<file path="config.mk">
export PLATFORM = ihp-sg13g2
export DESIGN_NAME = shift_pipe
export DESIGN_NICKNAME = d
export VERILOG_FILES = /design/src/rtl/shift_pipe.sv
export SDC_FILE = /design/constraint.sdc
export NUM_CORES = 1
export LEC_CHECK = 0
export BUFFER_PORTS_ARGS = -buffer_cell sg13g2_buf_2
export CAP_MARGIN = 20
export CORE_MARGIN = 24
export CORE_UTILIZATION = 54
export CTS_CLUSTER_SIZE = 4
export DETAILED_ROUTE_END_ITERATION = 6
export PLACE_DENSITY = 0.75
export SLEW_MARGIN = 20
export SYNTH_ARGS = -nofsm -noshare
export SYNTH_HDL_FRONTEND = slang
export SYNTH_SLANG_ARGS = --single-unit
</file>
<file path="constraint.sdc">
create_clock -name clk -period 1.7 [get_ports clk]
set_input_delay 0.085 -clock clk [delete_from_list [all_inputs] [get_ports clk]]
set_output_delay 0.085 -clock clk [all_outputs]
set_load 0.02 [all_outputs]
</file>
<file path="src/rtl/shift_pipe.sv">
// Two-stage pipelined shift/rotate unit: S1 holds the decoded op, S2 holds the
// registered result, zero flag and tag. Valid/ready on both sides, with a flush.
module shift_pipe #(
    parameter int WIDTH = 16,
    parameter int TAG_W = 3
) (
    input  logic             clk,
    input  logic             rst,
    input  logic             flush,
    input  logic             in_valid,
    output logic             in_ready,
    input  logic [1:0]       in_op,
    input  logic [WIDTH-1:0] in_data,
    input  logic [3:0]       in_amt,
    input  logic [TAG_W-1:0] in_tag,
    output logic             out_valid,
    input  logic             out_ready,
    output logic [WIDTH-1:0] out_data,
    output logic             out_zero,
    output logic [TAG_W-1:0] out_tag
);

    localparam logic [1:0] OP_ROL = 2'b00;
    localparam logic [1:0] OP_SLL = 2'b01;
    localparam logic [1:0] OP_ROR = 2'b10;
    localparam logic [1:0] OP_SRL = 2'b11;

    // Logarithmic left barrel: rot selects wrap-around versus zero fill.
    function automatic logic [15:0] barrel_left(input logic [15:0] d, input logic [3:0] n,
                                                input logic rot);
        logic [15:0] v;
        v = d;
        v = n[0] ? (rot ? {v[14:0], v[15]}    : {v[14:0], 1'b0})  : v;
        v = n[1] ? (rot ? {v[13:0], v[15:14]} : {v[13:0], 2'b00}) : v;
        v = n[2] ? (rot ? {v[11:0], v[15:12]} : {v[11:0], 4'h0})  : v;
        v = n[3] ? (rot ? {v[7:0],  v[15:8]}  : {v[7:0],  8'h00}) : v;
        return v;
    endfunction

    function automatic logic [15:0] barrel_right(input logic [15:0] d, input logic [3:0] n,
                                                 input logic rot);
        logic [15:0] v;
        v = d;
        v = n[0] ? (rot ? {v[0],    v[15:1]} : {1'b0,  v[15:1]}) : v;
        v = n[1] ? (rot ? {v[1:0],  v[15:2]} : {2'b00, v[15:2]}) : v;
        v = n[2] ? (rot ? {v[3:0],  v[15:4]} : {4'h0,  v[15:4]}) : v;
        v = n[3] ? (rot ? {v[7:0],  v[15:8]} : {8'h00, v[15:8]}) : v;
        return v;
    endfunction

    logic             s1_valid_q, s1_valid_d;
    logic [1:0]       s1_op_q,    s1_op_d;
    logic [WIDTH-1:0] s1_data_q,  s1_data_d;
    logic [3:0]       s1_amt_q,   s1_amt_d;
    logic [TAG_W-1:0] s1_tag_q,   s1_tag_d;
    logic             out_valid_q, out_valid_d;
    logic [WIDTH-1:0] out_data_q,  out_data_d;
    logic             out_zero_q,  out_zero_d;
    logic [TAG_W-1:0] out_tag_q,   out_tag_d;

    logic             s2_free_s;
    logic             s1_adv_s;
    logic             in_ready_s;
    logic             in_xfer_s;
    logic [WIDTH-1:0] result_s;

    // Handshake terms; in_ready is independent of in_valid.
    always_comb begin
        s2_free_s  = !out_valid_q || out_ready;
        s1_adv_s   = s1_valid_q && s2_free_s;
        in_ready_s = (!s1_valid_q || s2_free_s) && !flush;
        in_xfer_s  = in_valid && in_ready_s;
    end

    // Shift datapath between S1 and S2.
    always_comb begin
        case (s1_op_q)
            OP_ROL:  result_s = barrel_left(s1_data_q, s1_amt_q, 1'b1);
            OP_SLL:  result_s = barrel_left(s1_data_q, s1_amt_q, 1'b0);
            OP_ROR:  result_s = barrel_right(s1_data_q, s1_amt_q, 1'b1);
            OP_SRL:  result_s = barrel_right(s1_data_q, s1_amt_q, 1'b0);
            default: result_s = s1_data_q;
        endcase
    end

    // Next-state for both stages; payload registers only move on a transfer.
    always_comb begin
        s1_valid_d  = s1_valid_q;
        s1_op_d     = s1_op_q;
        s1_data_d   = s1_data_q;
        s1_amt_d    = s1_amt_q;
        s1_tag_d    = s1_tag_q;
        out_valid_d = out_valid_q;
        out_data_d  = out_data_q;
        out_zero_d  = out_zero_q;
        out_tag_d   = out_tag_q;
        if (flush) begin
            s1_valid_d  = 1'b0;
            out_valid_d = 1'b0;
        end else begin
            if (in_xfer_s) begin
                s1_valid_d = 1'b1;
                s1_op_d    = in_op;
                s1_data_d  = in_data;
                s1_amt_d   = in_amt;
                s1_tag_d   = in_tag;
            end else if (s1_adv_s) begin
                s1_valid_d = 1'b0;
            end else begin
                s1_valid_d = s1_valid_q;
            end
            if (s1_adv_s) begin
                out_valid_d = 1'b1;
                out_data_d  = result_s;
                out_zero_d  = (result_s == 16'h0000);
                out_tag_d   = s1_tag_q;
            end else if (out_ready) begin
                out_valid_d = 1'b0;
            end else begin
                out_valid_d = out_valid_q;
            end
        end
    end

    // Pipeline registers with synchronous reset taking priority over everything.
    always_ff @(posedge clk) begin
        if (rst) begin
            s1_valid_q  <= 1'b0;
            s1_op_q     <= 2'b00;
            s1_data_q   <= '0;
            s1_amt_q    <= 4'h0;
            s1_tag_q    <= '0;
            out_valid_q <= 1'b0;
            out_data_q  <= '0;
            out_zero_q  <= 1'b0;
            out_tag_q   <= '0;
        end else begin
            s1_valid_q  <= s1_valid_d;
            s1_op_q     <= s1_op_d;
            s1_data_q   <= s1_data_d;
            s1_amt_q    <= s1_amt_d;
            s1_tag_q    <= s1_tag_d;
            out_valid_q <= out_valid_d;
            out_data_q  <= out_data_d;
            out_zero_q  <= out_zero_d;
            out_tag_q   <= out_tag_d;
        end
    end

    assign in_ready  = in_ready_s;
    assign out_valid = out_valid_q;
    assign out_data  = out_data_q;
    assign out_zero  = out_zero_q;
    assign out_tag   = out_tag_q;

endmodule

</file>
; ---- Word level (Yosys, flattened, before mapping)
; Index checks and enable logic that the tools add are counted.
[totals]
mem_count = 0
latchBits = 0
mem_bits_rw = 0
romBits = 0
ff_bits = 47
elab_cells = 49
out_inout_bits = 22
[op_classes]
add_sub_neg = 0
bitwise = 1
eq_ne = 3
shifts = 0
div = 0
muxes = 21
n_lt_le_gt_ge = 0
n_mul = 0
n_reduce_logical = 15
[ops]
columns = cell, n
row1 = 2-to-1 mux 16 bit, 16
row2 = one-hot mux 16 bit (4 select lines), 1
row3 = zero test 16 bit, 1
row4 = "equality test 2 bit, second input constant", 2
row5 = 2-to-1 mux 1 bit, 4
row6 = AND reduction 2 bit, 2
row7 = nonzero test 2 bit, 2
row8 = logical AND 1 bit, 3
row9 = zero test 1 bit, 3
row10 = "equality test 2 x 1 -> 1 bit, second input constant", 1
row11 = zero test 2 bit, 1
row12 = logical OR 1 bit, 2
row13 = OR reduction 2 bit, 1
row14 = inverter 1 bit, 1

; ---- Logic depth before layout (Yosys ltp)
; Gate-level depths: netlist of run 1.
[depth]
ltp_word = 6
mapped_depth = 11

; ---- Least setup slack after synthesis of run 1
; OpenSTA, ideal clock, no wires.
[synth_path]
path_type = flip-flop to flip-flop
from = register s1_amt_q[1]
to = register out_zero_q (netlist: out_zero)
stages_incl_launch_ff = 11
path_slack_ns = 0.183
arrival_time_ns = 1.400
t_required_ns = 1.583
path_cell_list = dfrbpq_1 -> buf_16 -> buf_16 -> mux2_2 -> mux4_1 -> a21oi_2 -> nand3_1 -> a21oi_1 -> nand4_1 -> nor4_2 -> a21o_1
[synth_between]
elab_chain_cells = 5
word_cells_on_any_way = 14
[synth_rtl]
columns = item, line
row1 = start: declaration, 54  ; logic [3:0] s1_amt_q, s1_amt_d;
row2 = start signal: assignment, 141  ; s1_amt_q <= s1_amt_d;
row3 = 2-to-1 mux 16 bit (on tied branches), "45, 34"
row4 = 2-to-1 mux 16 bit (on tied branches), "46, 35"
row5 = 2-to-1 mux 16 bit (on tied branches), "47, 36"
row6 = one-hot mux 16 bit (4 select lines) (*), 77  ; case (s1_op_q)
row7 = zero test 16 bit (*), 115  ; out_zero_d = (result_s == 16'h0000);
row8 = end signal: assignment, 145  ; out_zero_q <= out_zero_d;
row9 = end: declaration, 58  ; logic out_zero_q, out_zero_d;
; Every way passes the cells marked *; elsewhere a longest branch is shown, timed or not.
; A chain may end at the register's enable or synchronous reset.

; ---- Worst setup path in the final report of run 1
[layout_path]
from = register s1_amt_q[2]
to = register out_zero_q (netlist: out_zero)
[layout_between]
elab_chain_cells = 4
word_cells_on_any_way = 10
[layout_rtl]
columns = item, line
row1 = 2-to-1 mux 16 bit (on tied branches), "46, 35"
row2 = 2-to-1 mux 16 bit (on tied branches), "47, 36"
row3 = one-hot mux 16 bit (4 select lines) (*), 77
row4 = zero test 16 bit (*), 115
; Marks and branches as above.

==> results of run 1 <==
logic make-up (layout without fill, tap and decap cells):
| family | count (synthesis) | in the layout |
|---|---|---|
| simple gates | 188 | 188 |
| compound gates | 133 | 133 |
| mux | 75 | 75 |
| buf+inv | 68 | 207 |
| flops | 47 | 47 |
| other cells | 1 | 47 |
layout by cell type, fill, tap and decap left out, types with 14 or more instances in the layout:
| cell type | netlist | final |
|---|---|---|
| dfrbpq_1 | 47 | 44 |
| nand3_1 | 14 | 14 |
| tiehi | 1 | 47 |
| mux2_1 | 57 | 56 |
| nand2_1 | 86 | 86 |
| a21oi_1 | 65 | 64 |
| o21ai_1 | 18 | 18 |
| buf_2 | 14 | 67 |
| buf_1 | 30 | 101 |
| a22oi_1 | 28 | 28 |
| nor2_1 | 26 | 23 |
| mux4_1 | 17 | 17 |
| nor2b_1 | 17 | 15 |
repair_timing:
| item | CTS | global route |
|---|---|---|
| setup buffers | 1 | 15 |
| hold endpoints to repair | 2 | 3 |
| gates resized for setup | 4 | 25 |
| gates cloned | 0 | 0 |
| pin swaps | 2 | 14 |
| setup endpoints to repair | 1 | 9 |
| hold buffers | 1 | 3 |
state kept, by name (all words and copies together) (netlist names):
signal      flops
s1_tag_q        3
out_tag         3
s1_valid_q      1
s1_amt_q        4
s1_data_q      16
out_valid       1
s1_op_q         2
out_data       16
out_zero        1
power by group:
part / total [mW] / internal (mW) / switching (mW)
Clock: 0.450 / 0.197 / 0.253
Combinational: 0.521 / 0.257 / 0.264
Sequential: 1.57 / 1.53 / 0.0344
Total: 2.54 / 1.99 / 0.551
how the worst max path moves through the flow:
stage                                   from                     to  cells past startpoint
floorplan           s1_amt_q[1]$_SDFFE_PP0P_  out_zero$_SDFFE_PP0P_                     10
global placement    s1_amt_q[0]$_SDFFE_PP0P_  out_zero$_SDFFE_PP0P_                     10
detailed placement  s1_amt_q[0]$_SDFFE_PP0P_  out_zero$_SDFFE_PP0P_                     10
CTS                 s1_amt_q[0]$_SDFFE_PP0P_  out_zero$_SDFFE_PP0P_                     10
global route        s1_amt_q[2]$_SDFFE_PP0P_  out_zero$_SDFFE_PP0P_                     10
finish              s1_amt_q[2]$_SDFFE_PP0P_  out_zero$_SDFFE_PP0P_                      8
cell type report:
cell class	instances	area (sq um)
clock buffers	9	131
clock inverters	1	5.44
fillers	672	4230
inverters	12	68.9
multi-input cells	396	4640
flip-flops and latches	47	2310
tie cells	47	341
repair buffers	185	1720
worst reg2reg max path, stage delays in order (launching register included):
cell and delay (ps):
dfrbpq_2 260, buf_8 120, mux2_1 210, mux4_1 230, a22oi_1 150, a21o_1 160
nand4_1 170, nor4_2 170, a21o_1 130
per-stage QoR:
| stage | util, % | total power [mW] |
|---|---|---|
| 2_1_floorplan | - | 1.91 |
| 3_3_place_gp | 65.1 | 2.05 |
| 3_5_place_dp | 65.1 | 2.06 |
| 4_1_cts | 66.3 | 2.50 |
| 5_1_grt | 68.5 | 2.63 |
| 6_report | 68.5 | 2.54 |
layer usage:
layer / global-route usage, % / vias up / wire (microns) / part of all wire, %
Metal1: - / 2200 / - / -
Metal2: 22.5 / 2058 / 9200 / 49
Metal3: 13.3 / 284 / 7720 / 41
Metal4: 1.08 / 6 / 1710 / 9.2
Metal5: 0 / - / 12 / 0.064
==> metrics, run 1 <==
outcome=finished clean; Max-cap violations=0; htree depth=3; R2R cell count=8; RSZ-0062 raised after global routing=true; area leader, netlist=dfrbpq_1; residual DRC count=0; critical path's slowest cell=dfrbpq_2; crit-path most repeated cell=a21o_1; count leader, synth=nand2_1; vias in the first global route=4469; Critical Path Start Type=flop; Top FF cell, synth=dfrbpq_1; crit path max fanout=8; Root Driver=buf_4; # IOs=52; wire per inst=between 20 and 30 microns; worst-skew pair later-pin latency=between 200 and 250 ps; max-fanout violation count=0; Initial Util=56.6%; final hold viol count=0; CP Capture Type=flop; first-pass GRT wire length=29.1 mm; WP data required=between 1500 and 2000 ps; data arrival time of the worst path=1820 ps; WHS=20.2 ps; Setup TNS Final=0 ps; Non-Filler Instances=697; share of post-route cells with drive strength above 1=roughly 15%; Post-Route Skew=approximately 10 ps; Top Family by Delay on Critical Path=multiplexers; worst hold stages=3; largest net degree at the start of global routing=9; slew at the pin with the worst max-slew slack=~280 ps; Yosys warning count=1; GRT Resource Usage Total=8.92%; register bit count reported by yosys=47; Hold Path Sink=s1_data_q[5]$_SDFFE_PP0P_; Area after DPL=8750 sq um; routability cong.=0.584; Initial DRT Pass Iterations=5; simple-gate share of the synthesized area=20.5%; mux cell area share after synthesis=22.4%; FMAX=slightly below 0.6 GHz; Via density=approximately 6.5; final instance area=9210 sq um; worst slack, placed=-26.9 ps; Synth Cell Area=7610 sq um; Pwr Density=approximately 280 nW/um^2; Final nets=728; grt total ovfl=0; Die ar.=27800 sq um; CP Buf/Inv Count=1; Max transition margin=88.7%; # Taps=0; clock sink count=47; R2R setup slack=2 ps; post-synthesis sequential area ratio=30.3%; maximum VDD drop=5.74 mV; antenna violations before repair=0; Synth top area share=30.3%; Core Region=13400 sq um; xor/xnor share of the synthesized area=0%; drt total wl=18.6 mm; fin crit share=99.9%; final worst setup slack=1.64 ps; commonest cells in the synthesized netlist=nand2_1, a21oi_1, mux2_1, dfrbpq_1, buf_1; worst hold path type=in -> reg; Critical R2R Launch=s1_amt_q[2]$_SDFFE_PP0P_; Die H=167 microns; Yosys cell types=32; min cycle time layout=1700 ps; Iteration-0 DRC Markers=approximately 360; Critical R2R Capture=out_zero$_SDFFE_PP0P_; TritonCTS buffer count=9; Ant. Diodes=0; number of port buffers=51; vias post-DR=between 4000 and 5000; TritonCTS clock tree=done; largest family of logic cells by synthesized area=multiplexers; row cnt=30; CP cell instances=buf_8 -> mux2_1 -> mux4_1 -> a22oi_1 -> a21o_1 -> nand4_1 -> nor4_2 -> a21o_1; Chip Width=167 microns; post-synthesis compound-gate area fraction=roughly 18%; Worst-path clk slew=50 ps; CP max stage delay=around 260 ps; Synth area leaders=dfrbpq_1, mux2_1, mux4_1, nand2_1, a21oi_1; syn_area_per_cell=14.9 sq um; leak pwr=315 nW; clk buf depth=2; Final setup viols=0; Slew Limit Fails=0; Final ANT Viol Nets=0; Inst Count DP=around 670; cell count after synthesis=slightly above 500; critical path class=reg -> reg; detailed placer's ending HPWL=15.0 mm; area grow syn2layout=21.0%; hold path start=in_data[5]
No activity file was read; power rests on OpenSTA's default activity.
==> run 2: changes to the inputs <==
--- a/config.mk
+++ b/config.mk
@@ -9,6 +9,7 @@
 export CAP_MARGIN = 20
 export CORE_MARGIN = 24
 export CORE_UTILIZATION = 54
+export CTS_BUF_LIST = sg13g2_buf_8
 export CTS_CLUSTER_SIZE = 4
 export DETAILED_ROUTE_END_ITERATION = 6
 export PLACE_DENSITY = 0.75
@@ -16,3 +17,4 @@
 export SYNTH_ARGS = -nofsm -noshare
 export SYNTH_HDL_FRONTEND = slang
 export SYNTH_SLANG_ARGS = --single-unit
+export TNS_END_PERCENT = 50
==> run 2 against run 1 <==
- clock power rose by 49%
- register-to-register slack better by 50 ps
- routed wire length down 1.9%
- via count down 1.6%
- fmax up 3.3%
- die area unchanged
- non-clock buffer count decreased by 10
- global-route usage is essentially flat
- sequential share of layout area grew 0.28 points
- critical path depth increased by 2
- combinational power shrank 3%
- utilization down 0.77 points
==> metrics, run 2 (synthesis gave the netlist of run 1 again) <==
Max transition margin=88.9% (+0.24 points); Final nets=718 (-1.4%); number of port buffers=51 (unchanged); first-pass GRT wire length=29.1 mm (unchanged); max-fanout violation count=0 (unchanged); fin crit share=96.8% (-3.1 points); vias post-DR=4473 (-1.6%); routability cong.=0.584 (unchanged); Via density=6.51 (-0.22%); min cycle time layout=1640 ps (-53.5 ps); Layout Utilization=67.8% (-0.77 points); Max-cap violations=0 (unchanged); Initial DRT Pass Iterations=5 (unchanged); Critical R2R Launch=s1_amt_q[1]$_SDFFE_PP0P_; Initial Util=56.6% (unchanged); area of the multi-input gates=4650 sq um (+0.16%); vias in the first global route=4467 (-0.045%); clock sink count=47 (unchanged); crit path max fanout=8 (unchanged); Final ANT Viol Nets=0 (unchanged); TritonCTS buffer count=9 (unchanged); detailed placer's ending HPWL=15.0 mm (unchanged); htree depth=3 (unchanged); critical path class=reg -> reg; slew at the pin with the worst max-slew slack=278 ps (-5.92 ps); data arrival time of the worst path=1700 ps (-120 ps); Final Total Pwr=2.75 mW (+8.3%); leak pwr=320 nW (+1.6%); FMAX=0.608 GHz (+3.3%); GRT Resource Usage Total=8.91% (about the same); worst hold path type=in -> reg; FF+latch area=2310 sq um (unchanged); largest net degree at the start of global routing=9 (unchanged); antenna violations before repair=0 (unchanged); Core Region=13400 sq um (unchanged); Slew Limit Fails=0 (unchanged); Final setup viols=0 (unchanged); Post-Route Skew=5.97 ps (-3.82 ps); # Taps=0 (unchanged); critical path startpoint=s1_amt_q[1]$_SDFFE_PP0P_; outcome=finished clean; grt total ovfl=0 (unchanged); RSZ-0062 raised after global routing=true; share of post-route cells with drive strength above 1=15.0% (+0.072 points); commonest cells after routing, fill and taps aside=buf_1, nand2_1, buf_2, a21oi_1, mux2_1; Die ar.=27800 sq um (unchanged); residual DRC count=0 (unchanged); maximum VDD drop=6.98 mV (+21%); # IOs=52 (unchanged); CP endpoint=out_zero$_SDFFE_PP0P_; Iteration-0 DRC Markers=356 (unchanged); Ant. Diodes=0 (unchanged); Chip Width=167 microns (unchanged); Critical Path Start Type=flop; area grow syn2layout=19.7%; R2R cell count=10 (+2); Die H=167 microns (unchanged); number of fill cells in the layout=688 (+2.4%); final hold viol count=0 (unchanged); CP Capture Type=flop; clk buf depth=2 (unchanged); R2R setup slack=60 ps (+50 ps); TritonCTS clock tree=done; row cnt=30 (unchanged); WP data required=1760 ps (-60 ps); most common cell after layout, fill and taps aside=buf_1; drt total wl=18.3 mm (-1.9%); worst-skew pair later-pin latency=180 ps (-60 ps); Worst-path clk slew=30 ps (-20 ps); WHS=61.6 ps (+41.4 ps); Pwr Density=302 nW/um^2 (+9.5%); wire per inst=26.6 microns (-0.45%); Critical R2R Capture=out_zero$_SDFFE_PP0P_; Root Driver=buf_8
-- run 2: worst min-delay path by stage --
stage	startpoint	depth (start not counted)	to
6_report	flush	2	s1_valid_q$_SDFFE_PP0P_
5_1_grt	flush	2	s1_valid_q$_SDFFE_PP0P_
4_1_cts	flush	2	s1_valid_q$_SDFFE_PP0P_
3_5_place_dp	flush	2	s1_valid_q$_SDFFE_PP0P_
3_3_place_gp	flush	2	out_valid$_SDFFE_PP0P_
2_1_floorplan	flush	1	s1_valid_q$_SDFFE_PP0P_
-- run 2: layer usage --
metal   GRT usage [%]  wire length [microns]
Metal2           22.4                   8750
Metal3           13.4                   7740
Metal4          0.922                   1780
Metal5              0                     21
-- run 2: cell type report --
class	instances	area share, %
Sequential cell	47	25.3
Tie cell	47	3.74
Multi-Input combinational cell	396	51.0
Timing Repair Buffer	175	16.7
Clock inverter	1	0.0597
Inverter	12	0.757
Clock buffer	9	2.33
-- run 2: through the flow --
| step | instance area, sq um | worst slack, ps | std cells | TNS [ps] |
|---|---|---|---|---|
| floorplan | 7950 | 183 | 558 | 0 |
| global placement | 8750 | 33.9 | 668 | 0 |
| detailed placement | 8750 | -26.9 | 668 | -26.9 |
| CTS | 8980 | 33.7 | 678 | 0 |
| global route | 9110 | -26.7 | 687 | -26.7 |
| finish | 9110 | 55.1 | 687 | 0 |
-- run 2: repair_timing --
action | CTS | global route
hold buffers | 0 | 0
setup buffers | 0 | 9
resized for setup | 4 | 18
pin swaps | 0 | 11
setup endpoints to repair | 1 | 9
-- run 2: worst max-delay path: stages (launching register included) --
cell and delay, ps:
dfrbpq_2 220, buf_8 100, buf_4 100, mux2_1 170, mux4_1 250, nor2_2 80, nor2_1 50, a221oi_1 200
nand2_1 100, nor4_2 130, a21o_1 130
-- run 2: report_power, final --
part | switching, mW | internal, mW
combinational | 0.261 | 0.245
clock | 0.278 | 0.391
sequential | 0.0334 | 1.54
total | 0.573 | 2.17
==> run 3: changes to the inputs <==
--- a/config.mk
+++ b/config.mk
@@ -5,9 +5,9 @@
 export SDC_FILE = /design/constraint.sdc
 export NUM_CORES = 1
 export LEC_CHECK = 0
+export ABC_AREA = 1
 export BUFFER_PORTS_ARGS = -buffer_cell sg13g2_buf_2
 export CAP_MARGIN = 20
-export CORE_MARGIN = 24
 export CORE_UTILIZATION = 54
 export CTS_BUF_LIST = sg13g2_buf_8
 export CTS_CLUSTER_SIZE = 4
==> run 3 against run 2 <==
- count of clock-buffer cells in the layout unchanged
- cell count up 8.0%
- register-to-register slack better by 80 ps
- critical path type unchanged
- critical endpoint unchanged
- highest routed layer unchanged
==> metrics, run 3 <==
Max-cap violations=0 (unchanged); maximum VDD drop=5.72 mV (-18%); Pwr Density=349 nW/um^2 (+16%); worst hold path type=in -> reg; number of fill cells in the layout=750 (+9.0%); residual DRC count=0 (unchanged); Hold Path Sink=out_zero$_SDFFE_PP0P_; vias post-DR=4448 (-0.56%); Final nets=773 (+7.7%); WP data required=1760 ps (about the same); first-pass GRT wire length=25.8 mm (-11%); crit path max fanout=8 (unchanged); Setup TNS Final=0 ps (unchanged); vias in the first global route=4282 (-4.1%); Max transition margin=88.2% (-0.66 points); detailed placer's ending HPWL=13.8 mm (-7.5%); Initial Util=55.4% (-1.2 points); Final Total Pwr=2.89 mW (+5.1%); drt total wl=16.4 mm (-11%); commonest cells in the synthesized netlist=nand2_1, nand3_1, a21oi_1, o21ai_1, dfrbpq_1; R2R cell count=14 (+4); largest net degree at the start of global routing=9 (unchanged); xor/xnor share of the synthesized area=0% (unchanged); routability cong.=0.607 (+4.1%); slew at the pin with the worst max-slew slack=295 ps (+16.6 ps); Die ar.=22700 sq um (-18%); Initial DRT Pass Iterations=5 (unchanged); worst-skew pair later-pin latency=170 ps (about the same); max-fanout violation count=0 (unchanged); Slew Limit Fails=0 (unchanged); GRT Resource Usage Total=9.96% (+1.0 points); critical path class=reg -> reg; Root Driver=buf_8; Worst-path clk slew=30 ps (about the same); TritonCTS buffer count=9 (unchanged); worst slack, placed=30.1 ps (+57.0 ps); area of the multi-input gates=4160 sq um (-11%); clock sink count=47 (unchanged); CP cell instances=buf_4 -> buf_2 -> nand2_1 -> nand3_1 -> a21o_1 -> nand2_1 -> nor2_1 -> nor2_1 -> nor2_1 -> nor2_2 -> nand3_1 -> nor2_2 -> nand2_2 -> a21oi_2; final hold viol count=0 (unchanged); Final setup viols=0 (unchanged); Chip Width=151 microns (-9.6%); htree depth=3 (unchanged); leak pwr=332 nW (+3.8%); FMAX=0.640 GHz (+5.3%); most common cell after layout, fill and taps aside=nand2_1; largest family of logic cells by synthesized area=simple AND/OR/NAND/NOR gates; mux cell area share after synthesis=0% (-22 points); syn_area_per_cell=11.9 sq um (-20%); min cycle time layout=1560 ps (-83.0 ps); data arrival time of the worst path=1620 ps (-80 ps); TritonCTS clock tree=done; antenna violations before repair=0 (unchanged); critical path's slowest cell=dfrbpq_2; commonest cells after routing, fill and taps aside=nand2_1, nand3_1, a21oi_1, buf_2, o21ai_1; # Taps=0 (unchanged); register bit count reported by yosys=47 (unchanged); # IOs=52 (unchanged); Ant. Diodes=0 (unchanged); Critical R2R Capture=out_zero$_SDFFE_PP0P_; Final ANT Viol Nets=0 (unchanged); Synth top area share=31.8% (+1.6 points); number of port buffers=51 (unchanged); fin crit share=91.9% (-4.9 points); Yosys cell types=25 (-22%); row cnt=30 (unchanged); CTS Hold Bufs=0 (unchanged); CP max stage delay=240 ps (about the same); Top FF cell, synth=dfrbpq_1; crit-path most repeated cell=nor2_1; area grow syn2layout=14.3%; outcome=finished clean; clk buf depth=2 (unchanged); hold path start=rst; wire per inst=22.0 microns (-17%); post-synthesis compound-gate area fraction=15.4% (-2.5 points); Critical R2R Launch=s1_amt_q[0]$_SDFFE_PP0P_; Core Region=13100 sq um (-2.8%); Iteration-0 DRC Markers=366 (+2.8%); Yosys warning count=1 (unchanged); Via density=5.99 (-7.9%); RSZ-0062 raised after global routing=false; share of post-route cells with drive strength above 1=16.8% (+1.9 points); worst hold stages=2 (unchanged); simple-gate share of the synthesized area=42.0% (+22 points); Post-Route Skew=4.71 ps (-1.27 ps); Synth Cell Area=7240 sq um (-4.9%); Die H=151 microns (-9.6%); area leader, netlist=dfrbpq_1; cell count after synthesis=609 (+19%); Synth area leaders=dfrbpq_1, nand3_1, nand2_1, a21oi_1, o21ai_1; Critical Path Start Type=flop; CP Capture Type=flop; count leader, synth=nand2_1; final worst setup slack=138 ps (+83.0 ps); grt total ovfl=0 (unchanged); FF+latch area=2310 sq um (about the same); post-synthesis sequential area ratio=31.8% (+1.6 points); R2R setup slack=140 ps (+80 ps)
==> run 3: logic make-up (layout without fill, tap and decap cells) <==
group | count (synthesis) | count (layout)
other | 1 | 47
buffers and inverters | 82 | 169
DFF | 47 | 47
and+or+nand+nor | 360 | 360
AOI/OAI and AO/OA | 119 | 119
==> run 3: what timing repair did <==
item | CTS | global route
gates resized for setup | 0 | 8
setup buffers | 0 | 1
setup endpoints to repair | 0 | 4
==> run 3: worst max-delay path: cells and delay by family, from the launching register on <==
family / cells / cell delay [ps]
AOI/OAI and AO/OA: 2 / 210
buffers and inverters: 2 / 230
DFF: 1 / 240
and+or+nand+nor: 10 / 770
==> run 3: metal layers <==
layer	vias up	routed length (microns)	track usage, %
Metal1	2274	-	-
Metal2	1967	8170	24.9
Metal4	2	1070	0.489
Metal5	-	2	0
Metal3	205	7110	15.5
==> run 3: cell type report <==
class	count	share of cell area (%)
inverters	45	3.53
multi-input cells	479	50.2
flip-flops and latches	47	27.9
repair buffers	114	11.6
clock inverters	1	0.0658
tie cells	47	4.12
clock buffers	9	2.57
==> run 3: through the flow <==
stage               instance area, sq um  util (%)  cells  hold slack, ps
finish                              8280      63.3    742            34.4
global route                        8280      63.3    742            22.8
CTS                                 8250      63.1    741            28.9
detailed placement                  8030      61.5    731             213
global placement                    8030      61.5    731             211
floorplan                           7570         -    655             135
==> run 3: worst max-delay path by stage <==
stage	end	slack, ps	cells past startpoint	startpoint
after floorplan	out_zero$_SDFFE_PP0P_	430	16	s1_amt_q[0]$_SDFFE_PP0P_
after global placement	out_zero$_SDFFE_PP0P_	30	15	s1_amt_q[0]$_SDFFE_PP0P_
after detailed placement	out_zero$_SDFFE_PP0P_	30	15	s1_amt_q[0]$_SDFFE_PP0P_
after CTS	out_zero$_SDFFE_PP0P_	10	15	s1_amt_q[0]$_SDFFE_PP0P_
after global routing	out_zero$_SDFFE_PP0P_	2	16	s1_amt_q[0]$_SDFFE_PP0P_
final	out_zero$_SDFFE_PP0P_	140	14	s1_amt_q[0]$_SDFFE_PP0P_
==> run 3: power breakdown <==
group	internal (mW)	switching, mW	total (mW)
logic	0.218	0.399	0.617
clock network	0.391	0.278	0.669
registers	1.56	0.0377	1.60
total	2.17	0.714	2.89
